<file path="config.mk">
export PLATFORM = asap7
export DESIGN_NAME = wb_commit_unit_flat
export DESIGN_NICKNAME = d
export VERILOG_FILES = /design/src/rtl/wb_commit_unit_if.sv /design/src/rtl/wb_commit_unit.sv /design/src/flat_wrapper.sv
export SDC_FILE = /design/constraint.sdc
export NUM_CORES = 1
export LEC_CHECK = 0
export BUFFER_PORTS_ARGS = -buffer_cell BUFx2_ASAP7_75t_R
export CORE_MARGIN = 1.5
export CORE_UTILIZATION = 55
export CORNER = TC
export DETAILED_ROUTE_END_ITERATION = 6
export PLACE_DENSITY = 0.79
export SYNTH_ARGS = -nofsm -noshare
export SYNTH_HDL_FRONTEND = slang
export SYNTH_SLANG_ARGS = --single-unit
</file>
<file path="constraint.sdc">
# times in ps, capacitances in fF
create_clock -name clk -period 1120 [get_ports clk]
set_input_delay 336 -clock clk [delete_from_list [all_inputs] [get_ports clk]]
set_output_delay 336 -clock clk [all_outputs]
set_load 1 [all_outputs]
</file>
<file path="src/rtl/wb_commit_unit_if.sv">
// wb_commit_unit_if
//   Debug-trace channel between the write-back commit stage and a trace sink.
//   master : commit stage; drives the head trace record and trace_valid,
//            samples trace_ready.
//   slave  : trace sink; samples the record and drives trace_ready.
//   Signals: trace_valid / trace_ready handshake, trace_pc (32),
//            trace_wen (4), trace_wnum (5), trace_wdata (32).
interface wb_commit_unit_if;
    logic        trace_valid;
    logic        trace_ready;
    logic [31:0] trace_pc;
    logic [3:0]  trace_wen;
    logic [4:0]  trace_wnum;
    logic [31:0] trace_wdata;

    modport master (
        output trace_valid,
        output trace_pc,
        output trace_wen,
        output trace_wnum,
        output trace_wdata,
        input  trace_ready
    );

    modport slave (
        input  trace_valid,
        input  trace_pc,
        input  trace_wen,
        input  trace_wnum,
        input  trace_wdata,
        output trace_ready
    );
endinterface

</file>
<file path="src/rtl/wb_commit_unit.sv">
// wb_commit_unit
//   Write-back commit stage fed by the MEM/WB pipeline register. Aligns load
//   data, selects the register-file write value, owns architectural HI/LO and
//   pushes one trace record per committed instruction into a DEPTH-entry FIFO.
//   A full FIFO blocks commit and raises stall_req for the MEM/WB stage.
// Ports
//   clk, rst           : clock, asynchronous active-high reset
//   wb_valid .. MulDiv_result : MEM/WB slot contents (control and data)
//   rf_we/rf_waddr/rf_wdata   : register-file write port (combinational)
//   hi, lo             : architectural HI/LO registers
//   stall_req          : trace FIFO full, MEM/WB must hold
//   trace              : trace record channel (wb_commit_unit_if.master)
module wb_commit_unit #(
    parameter int unsigned DEPTH = 4
) (
    input  logic        clk,
    input  logic        rst,
    input  logic        wb_valid,
    input  logic        wreg,
    input  logic [4:0]  regdst,
    input  logic [1:0]  result_sel,
    input  logic [3:0]  load_type,
    input  logic        whi,
    input  logic        wlo,
    input  logic        hi_i_sel,
    input  logic        lo_i_sel,
    input  logic        SC_result_sel,
    input  logic [31:0] ALU_result,
    input  logic [31:0] mem_rdata,
    input  logic [31:0] rf_rdata0_fw,
    input  logic [31:0] rf_rdata1_fw,
    input  logic [31:0] PC_plus4,
    input  logic [63:0] MulDiv_result,
    output logic        rf_we,
    output logic [4:0]  rf_waddr,
    output logic [31:0] rf_wdata,
    output logic [31:0] hi,
    output logic [31:0] lo,
    output logic        stall_req,
    wb_commit_unit_if.master trace
);

    localparam int unsigned PW = (DEPTH > 1) ? $clog2(DEPTH) : 1;

    logic [PW-1:0] wr_ptr_q, wr_ptr_d;
    logic [PW-1:0] rd_ptr_q, rd_ptr_d;
    logic [PW:0]   count_q,  count_d;
    logic [31:0]   hi_q, lo_q;

    logic [31:0] pc_mem    [DEPTH];
    logic [3:0]  wen_mem   [DEPTH];
    logic [4:0]  wnum_mem  [DEPTH];
    logic [31:0] wdata_mem [DEPTH];

    logic        full;
    logic        commit;
    logic        push;
    logic        pop;
    logic        not_empty;
    logic [31:0] load_data;
    logic [7:0]  ld_byte;
    logic [15:0] ld_half;

    // Commit is suppressed while rst is high so rf_we stays low under reset.
    assign full      = (count_q == (PW+1)'(DEPTH));
    assign not_empty = (count_q != '0);
    assign commit    = wb_valid & ~full & ~rst;
    assign stall_req = full;
    assign push      = commit;
    assign pop       = not_empty & trace.trace_ready;

    assign rf_we    = commit & wreg & (regdst != 5'd0);
    assign rf_waddr = regdst;

    // Load alignment, little-endian byte lanes selected by ALU_result[1:0].
    always_comb begin
        ld_byte   = '0;
        ld_half   = '0;
        load_data = mem_rdata;
        case (ALU_result[1:0])
            2'd0:    ld_byte = mem_rdata[7:0];
            2'd1:    ld_byte = mem_rdata[15:8];
            2'd2:    ld_byte = mem_rdata[23:16];
            default: ld_byte = mem_rdata[31:24];
        endcase
        ld_half = ALU_result[1] ? mem_rdata[31:16] : mem_rdata[15:0];
        case (load_type)
            4'd1: load_data = {{24{ld_byte[7]}}, ld_byte};
            4'd2: load_data = {24'd0, ld_byte};
            4'd3: load_data = {{16{ld_half[15]}}, ld_half};
            4'd4: load_data = {16'd0, ld_half};
            4'd5: begin
                case (ALU_result[1:0])
                    2'd0:    load_data = {mem_rdata[7:0],  rf_rdata1_fw[23:0]};
                    2'd1:    load_data = {mem_rdata[15:0], rf_rdata1_fw[15:0]};
                    2'd2:    load_data = {mem_rdata[23:0], rf_rdata1_fw[7:0]};
                    default: load_data = mem_rdata;
                endcase
            end
            4'd6: begin
                case (ALU_result[1:0])
                    2'd0:    load_data = mem_rdata;
                    2'd1:    load_data = {rf_rdata1_fw[31:24], mem_rdata[31:8]};
                    2'd2:    load_data = {rf_rdata1_fw[31:16], mem_rdata[31:16]};
                    default: load_data = {rf_rdata1_fw[31:8],  mem_rdata[31:24]};
                endcase
            end
            default: load_data = mem_rdata;
        endcase
    end

    always_comb begin
        rf_wdata = ALU_result;
        case (result_sel)
            2'd0:    rf_wdata = ALU_result;
            2'd1:    rf_wdata = load_data;
            2'd2:    rf_wdata = PC_plus4 + 32'd4;
            default: rf_wdata = {31'd0, SC_result_sel};
        endcase
    end

    always_ff @(posedge clk or posedge rst) begin
        if (rst) begin
            hi_q <= '0;
            lo_q <= '0;
        end else begin
            if (commit & whi) hi_q <= hi_i_sel ? MulDiv_result[63:32] : rf_rdata0_fw;
            if (commit & wlo) lo_q <= lo_i_sel ? MulDiv_result[31:0]  : rf_rdata0_fw;
        end
    end

    assign hi = hi_q;
    assign lo = lo_q;

    // Full is evaluated before the edge, so a pop while full frees the slot
    // only for the following cycle.
    always_comb begin
        wr_ptr_d = wr_ptr_q;
        rd_ptr_d = rd_ptr_q;
        count_d  = count_q;
        if (push) wr_ptr_d = wr_ptr_q + PW'(1);
        if (pop)  rd_ptr_d = rd_ptr_q + PW'(1);
        if (push & ~pop)      count_d = count_q + (PW+1)'(1);
        else if (pop & ~push) count_d = count_q - (PW+1)'(1);
    end

    always_ff @(posedge clk or posedge rst) begin
        if (rst) begin
            wr_ptr_q <= '0;
            rd_ptr_q <= '0;
            count_q  <= '0;
        end else begin
            wr_ptr_q <= wr_ptr_d;
            rd_ptr_q <= rd_ptr_d;
            count_q  <= count_d;
        end
    end

    always_ff @(posedge clk) begin
        if (push) begin
            pc_mem[wr_ptr_q]    <= PC_plus4 - 32'd4;
            wen_mem[wr_ptr_q]   <= rf_we ? 4'hF : 4'h0;
            wnum_mem[wr_ptr_q]  <= regdst;
            wdata_mem[wr_ptr_q] <= rf_wdata;
        end
    end

    // Record fields are forced to zero when empty, which also covers reset.
    assign trace.trace_valid = not_empty;
    assign trace.trace_pc    = not_empty ? pc_mem[rd_ptr_q]    : '0;
    assign trace.trace_wen   = not_empty ? wen_mem[rd_ptr_q]   : '0;
    assign trace.trace_wnum  = not_empty ? wnum_mem[rd_ptr_q]  : '0;
    assign trace.trace_wdata = not_empty ? wdata_mem[rd_ptr_q] : '0;

endmodule

</file>
<file path="src/flat_wrapper.sv">
// flat-port wrapper written by rule: the top's interface ports become plain ports
module wb_commit_unit_flat 
#(
    parameter int unsigned DEPTH = 4
)
  (clk, rst, wb_valid, wreg, regdst, result_sel, load_type, whi, wlo, hi_i_sel, lo_i_sel, SC_result_sel, ALU_result, mem_rdata, rf_rdata0_fw, rf_rdata1_fw, PC_plus4, MulDiv_result, rf_we, rf_waddr, rf_wdata, hi, lo, stall_req, trace_trace_valid, trace_trace_pc, trace_trace_wen, trace_trace_wnum, trace_trace_wdata, trace_trace_ready);
  wb_commit_unit_if trace_i ();
  input  logic clk;
  input  logic rst;
  input  logic wb_valid;
  input  logic wreg;
  input  logic [4:0] regdst;
  input  logic [1:0] result_sel;
  input  logic [3:0] load_type;
  input  logic whi;
  input  logic wlo;
  input  logic hi_i_sel;
  input  logic lo_i_sel;
  input  logic SC_result_sel;
  input  logic [31:0] ALU_result;
  input  logic [31:0] mem_rdata;
  input  logic [31:0] rf_rdata0_fw;
  input  logic [31:0] rf_rdata1_fw;
  input  logic [31:0] PC_plus4;
  input  logic [63:0] MulDiv_result;
  output logic rf_we;
  output logic [4:0] rf_waddr;
  output logic [31:0] rf_wdata;
  output logic [31:0] hi;
  output logic [31:0] lo;
  output logic stall_req;
  output wire logic [$bits(trace_i.trace_valid)-1:0] trace_trace_valid;
  output wire logic [$bits(trace_i.trace_pc)-1:0] trace_trace_pc;
  output wire logic [$bits(trace_i.trace_wen)-1:0] trace_trace_wen;
  output wire logic [$bits(trace_i.trace_wnum)-1:0] trace_trace_wnum;
  output wire logic [$bits(trace_i.trace_wdata)-1:0] trace_trace_wdata;
  input wire logic [$bits(trace_i.trace_ready)-1:0] trace_trace_ready;
  assign trace_trace_valid = trace_i.trace_valid;
  assign trace_trace_pc = trace_i.trace_pc;
  assign trace_trace_wen = trace_i.trace_wen;
  assign trace_trace_wnum = trace_i.trace_wnum;
  assign trace_trace_wdata = trace_i.trace_wdata;
  assign trace_i.trace_ready = trace_trace_ready;
  wb_commit_unit #(.DEPTH(DEPTH)) u_core (.clk(clk), .rst(rst), .wb_valid(wb_valid), .wreg(wreg), .regdst(regdst), .result_sel(result_sel), .load_type(load_type), .whi(whi), .wlo(wlo), .hi_i_sel(hi_i_sel), .lo_i_sel(lo_i_sel), .SC_result_sel(SC_result_sel), .ALU_result(ALU_result), .mem_rdata(mem_rdata), .rf_rdata0_fw(rf_rdata0_fw), .rf_rdata1_fw(rf_rdata1_fw), .PC_plus4(PC_plus4), .MulDiv_result(MulDiv_result), .rf_we(rf_we), .rf_waddr(rf_waddr), .rf_wdata(rf_wdata), .hi(hi), .lo(lo), .stall_req(stall_req), .trace(trace_i));
endmodule
</file>
## After elaboration in Yosys (flattened, before gate mapping)

Memory sizes are Yosys's and may differ from the RTL's.
Cells that the tools add are included.

- Register bits after elaboration: 71
- Bits in writable memories: 292
- Input bits: 245
- Output and inout port bits: 177
- Memories: 4

- Add/sub/neg operators: 6
- Equality and inequality tests: 11
- Multiplexer cells: 17
- Bitwise gates (word level): 13
- Reduce and logical (&&, ||, !) cells: 5

Memories:

| memory | words | width | rd ports | clocked after memory_dff | wr ports | RTL line | source |
|---|---|---|---|---|---|---|---|
| u_core.pc_mem | 4 | 32 | 1 | 0 | 1 | wb_commit_unit.sv:50 | `logic [31:0] pc_mem [DEPTH];` |
| u_core.wdata_mem | 4 | 32 | 1 | 0 | 1 | wb_commit_unit.sv:53 | `logic [31:0] wdata_mem [DEPTH];` |
| u_core.wnum_mem | 4 | 5 | 1 | 0 | 1 | wb_commit_unit.sv:52 | `logic [4:0] wnum_mem [DEPTH];` |
| u_core.wen_mem | 4 | 4 | 1 | 0 | 1 | wb_commit_unit.sv:51 | `logic [3:0] wen_mem [DEPTH];` |

Operators with widths:

| cell | number |
|---|---|
| 32-bit one-hot mux with 3 select lines | 3 |
| 32-bit one-hot mux with 6 select lines | 1 |
| 32-bit two-way mux | 4 |
| 32-bit by 3-bit adder with 32-bit output, second input constant | 1 |
| 32-bit by 3-bit subtractor with 32-bit output, second input constant | 1 |
| 8-bit one-hot mux with 3 select lines | 1 |
| 16-bit two-way mux | 1 |
| 4-bit by 3-bit == test with 1-bit output, second input constant | 3 |
| 1-bit AND | 9 |
| 4-bit by 2-bit == test with 1-bit output, second input constant | 2 |
| 4-bit two-way mux | 2 |
| 3-bit two-way mux | 2 |
| 5-bit two-way mux | 1 |
| 5-bit nonzero test | 1 |
| 2-bit by 1-bit adder with 2-bit output, second input constant | 2 |
| 2-bit by 1-bit == test with 1-bit output, second input constant | 2 |
| 2-bit == test, second input constant | 2 |
| 4-bit by 1-bit == test with 1-bit output, second input constant | 1 |
| 2-bit logical NOT | 2 |
| 1-bit NOT | 4 |
| 3-bit by 1-bit adder with 3-bit output, second input constant | 1 |
| 3-bit == test, second input constant | 1 |
| 3-bit nonzero test | 1 |
| 3-bit by 1-bit subtractor with 3-bit output, second input constant | 1 |
| other kinds (2) | 3 |

## Logic depth before layout (Yosys ltp)

- Depth in word-level cells: 8
- Depth in mapped cells: 9

## Worst setup path after synthesis

OpenSTA, ideal clock, no wires.

- Kind: input to output
- Start: input rst
- End: output rf_we
- Data arrival time: 717.3 ps
- Data required time: 784.0 ps
- Path slack: 66.7 ps
- Cell stages on the path: 5
- Path buffers: 2
- Path through: INVx1 -> OA211x2 -> BUFx2 -> BUFx2 -> AND2x2

- Cells in the longest elaborated chain, start to end: 4

RTL lines:

| element | RTL line | source |
|---|---|---|
| start: declaration | flat_wrapper.sv:9 | `input logic rst;` |
| 1-bit NOT | wb_commit_unit.sv:67 | `assign commit = wb_valid & ~full & ~rst;` |
| 1-bit AND | wb_commit_unit.sv:67 |  |
| 1-bit AND (2 in series) | wb_commit_unit.sv:72 | `assign rf_we = commit & wreg & (regdst != 5'd0);` |
| end: declaration | flat_wrapper.sv:26 | `output logic rf_we;` |

No other way between the ends.

## Worst setup path after layout

- Start: input ALU_result[1]
- End: output rf_wdata[16]

- Cells in the longest elaborated chain, start to end: 4
- Elaborated cells between the ends (all ways): 9

RTL lines:

| element | RTL line | source |
|---|---|---|
| start: declaration | flat_wrapper.sv:20 | `input logic [31:0] ALU_result;` |
| 2-bit == test, or another cell as far along | wb_commit_unit.sv:80, wb_commit_unit.sv:93, wb_commit_unit.sv:101 |  |
| 32-bit one-hot mux with 3 select lines, or another cell as far along | wb_commit_unit.sv:101 | `case (ALU_result[1:0])` |
| 32-bit one-hot mux with 6 select lines * | wb_commit_unit.sv:87 | `case (load_type)` |
| 32-bit one-hot mux with 3 select lines * | wb_commit_unit.sv:114 | `case (result_sel)` |
| end: declaration | flat_wrapper.sv:28 | `output logic [31:0] rf_wdata;` |

Every way passes the cells marked *; elsewhere a longest branch is shown, timed or not.

==> summary.md <==
| Metric | Value |
|---|---|
| Most used DFF post-synth | `DFFHQNx1` |
| LEAKAGE | `288 nW` |
| Max Root-Sink Buffers | `3` |
| Placer Congestion | `0.660` |
| RSZ-0062 raised after global routing | `no` |
| Share of layout cells above drive strength 1 | `44.7%` |
| Clock Skew | `10.4 ps` |
| Setup crit start kind | `input port` |
| Nature of the critical path endpoint | `output pin` |
| Critical path type | `input port to output pin` |
| Critical path arrival | `677 ps` |
| Post-Route WL | `9070 um` |
| Slew Limit Fails | `0` |
| Post-CTS Setup Inserts | `0` |
| Fillers | `3,002` |
| Fin crit share | `90.5%` |
| DIE HEIGHT | `27.2 um` |
| Slowest cell on the critical path | `OR5x1` |
| Rows | `89` |
| GR Overflow Total | `0` |
| Post-DP HPWL | `6690 um` |
| Most frequent cell on the critical path | `BUFx2` |
| Antenna diodes | `0` |
| Worst reg2reg setup slack | `560 ps` |
| Gr usage total | `14.1%` |
| Non-Filler Instances | `3,139` |
| Worst VDD drop | `2.17 mV` |
| Post-Syn Area | `323 sq um` |
| CP max stage delay | `66 ps` |
| Final ANT Viol Nets | `0` |
| WL per Instance | `2.89 um` |
| Async set or reset register ratio after synthesis | `20.2%` |
| Synth unique cells | `41` |
| Min Tclk post-route | `1013 ps` |
| Crit Reg-Reg Startpoint | `u_core.wr_ptr_q[1]` |
| Hold depth | `1` |
| Most frequent cells in the layout | `424 x BUFx2, 387 x NAND2x1, 295 x INVx1` |
| Most common cell after layout, fill and taps aside | `BUFx2` |
| WHS Endpoint | `u_core.wdata_mem[2][12]` |
| Drt pass-1 iters | `6` |
| Clock root cell | `BUFx8` |
| CORE AREA | `581 sq um` |
| Worst slew pin tran | `273 ps` |
| Skew-Pair Late Insertion Delay | `94 ps` |
| Multi-input gate area | `185 sq um` |
| Initial core utilization | `55.5%` |
| Setup TNS | `0 ps` |
| Outcome | `finished, final reports clean` |
| CTS tree | `done` |
| Endpoints failing hold | `0` |
| Reg clk slew, reported paths | `17 ps` |
| Rel. slew slack | `14.6%` |
| Final setup fails | `0` |
| CTS buffer count | `21` |
| Synth-to-layout area growth | `11.0%` |
| Hold Path Class | `register to register` |
| Via count | `25,800` |
| Seq cells post-synth | `351` |
| Post-CTS sizing | `0` |
| Max-cap viol count | `0` |
| First-pass GRT wire length | `13,200 um` |
| IO Pins | `422` |
| Die footprint | `741 sq um` |
| DRT iter0 DRCs | `654` |
| Largest net degree at the start of global routing | `133` |
| Cells after Synth | `2,619` |
| Vias in the first global route | `22,600` |
| Critical path cell sequence | `BUFx2, BUFx6f, OR2x2, OR5x1, AND2x2, OA222x2, AO21x1, INVx1, BUFx2` |
| Crit-path max FO | `76` |
| DRC | `0` |
| Pwr dens | `6000 mW/mm^2` |
| Synth Warn # | `1` |
| Hold WS | `52.9 ps` |
| Worst hold start | `u_core.wdata_mem[2][12]` |
| CTS Hold Bufs | `0` |
| Post-Place Cells | `3,100` |
| Worst R2R End | `u_core.wdata_mem[2][16]` |
| Drt via density | `8.21` |
| Final net count | `3,191` |
| CTS Sinks | `351` |
| FF+latch area | `109 sq um` |
| CTS H-tree lvls | `1` |
| Post-synthesis sequential area ratio | `33.6%` |
| Fmax | `987 MHz` |
| Worst reg-to-reg path cell count | `5` |
| Post-synthesis average cell area | `0.123 sq um` |
| Number of port buffers | `421` |
| Die width | `27.2 um` |
| Worst path required time | `784 ps` |
cell usage after synthesis, drive strengths merged (2+ instances only):
| cell | n | area [sq um] |
|---|---|---|
| AO31 | 2 | 0.467 |
| OAI21 | 16 | 1.87 |
| OA221 | 2 | 0.467 |
| NAND3 | 3 | 0.481 |
| OA222 | 3 | 0.525 |
| NOR3 | 2 | 0.321 |
| DFFHQN | 280 | 81.6 |
| BUF | 216 | 15.9 |
| AO222 | 10 | 1.75 |
| DFFASRHQN | 71 | 26.9 |
| OA31 | 36 | 7.87 |
| NOR2 | 66 | 5.77 |
| OR2 | 94 | 8.22 |
| AO32 | 3 | 0.350 |
| XNOR2 | 23 | 3.73 |
| AND2 | 139 | 12.2 |
| AND5 | 9 | 1.05 |
| NAND2 | 387 | 33.9 |
| OR3 | 62 | 5.42 |
| AOI211 | 3 | 0.525 |
| AND3 | 34 | 2.97 |
| OA21 | 217 | 22.1 |
| OA22 | 35 | 5.10 |
| OA211 | 244 | 28.5 |
| AO22 | 11 | 1.44 |
| AOI21 | 175 | 20.4 |
| AOI22 | 13 | 1.90 |
| OR4 | 14 | 1.43 |
| INV | 298 | 13.0 |
| XOR2 | 29 | 4.65 |
| AND4 | 19 | 1.94 |
| OR5 | 3 | 0.350 |
| OAI22 | 2 | 0.292 |
| AO211 | 3 | 0.700 |
| AO21 | 88 | 7.70 |
| AO221 | 6 | 0.875 |
registers in the layout, indices dropped and copies added (netlist names):
name	count
u_core.wdata_mem	128
u_core.wr_ptr_q	2
u_core.hi	32
u_core.wen_mem	4
u_core.lo	32
u_core.count_q	3
u_core.rd_ptr_q	2
u_core.wnum_mem	20
u_core.pc_mem	128
per-stage QoR:
| stage | cell area [sq um] | total power [mW] | setup WS, ps | utilization (%) |
|---|---|---|---|---|
| 6_report | 358 | 2.15 | 107 | 61.7 |
| 2_1_floorplan | 326 | 1.62 | 66.7 | - |
| 4_1_cts | 358 | 2.15 | 113 | 61.6 |
| 3_5_place_dp | 349 | 1.86 | 113 | 60.0 |
| 3_3_place_gp | 349 | 1.84 | 113 | 60.0 |
| 5_1_grt | 358 | 2.22 | 102 | 61.7 |
critical path: cells and delay by family:
kind                   cells  cell delay (ps)
and+or+nand+nor            3              145
buffers and inverters      4              104
AOI/OAI and AO/OA          2               75
layer usage:
metal,vias to the layer above,global-route usage [%],routed length (um)
M6,0,0,0
M5,2,3.55,385
M4,335,4.95,1310
M1,9414,-,-
M2,13800,31.7,3040
M3,2178,28.6,4320
M7,-,0,0
kinds of logic (layout without fill, tap and decap cells):
family / Yosys count / in the layout / synth area share [%]
flip-flops: 351 / 351 / 33.6
other: 1 / 71 / 0.0136
buffers and inverters: 514 / 786 / 8.98
AND/OR/NAND/NOR: 832 / 832 / 22.9
XOR/XNOR: 52 / 52 / 2.60
AO/OA/AOI/OAI: 869 / 869 / 31.9
worst max-delay path by stage:
stage	slack [ps]	startpoint	to
after detailed placement	113	ALU_result[0]	rf_wdata[17]
after global placement	113	ALU_result[0]	rf_wdata[17]
final	107	ALU_result[1]	rf_wdata[16]
after CTS	113	ALU_result[0]	rf_wdata[17]
after global routing	102	ALU_result[0]	rf_wdata[16]
after floorplan	67	rst	rf_we
power by group:
group          switching (mW)  internal [mW]  total [mW]
clock network           0.136          0.165       0.301
logic                   0.479          0.566        1.04
registers               0.112          0.695       0.807
total                   0.726           1.43        2.15
cell type report:
| class | count | area share, % |
|---|---|---|
| Multi-Input combinational cell | 1753 | 51.7 |
| Tap cell | 178 | 1.45 |
| Timing Repair Buffer | 450 | 9.47 |
| Tie cell | 71 | 0.866 |
| Clock inverter | 3 | 0.167 |
| Inverter | 298 | 3.65 |
| Sequential cell | 351 | 30.3 |
| Clock buffer | 35 | 2.44 |
No activity file was read; power rests on OpenSTA's default activity.
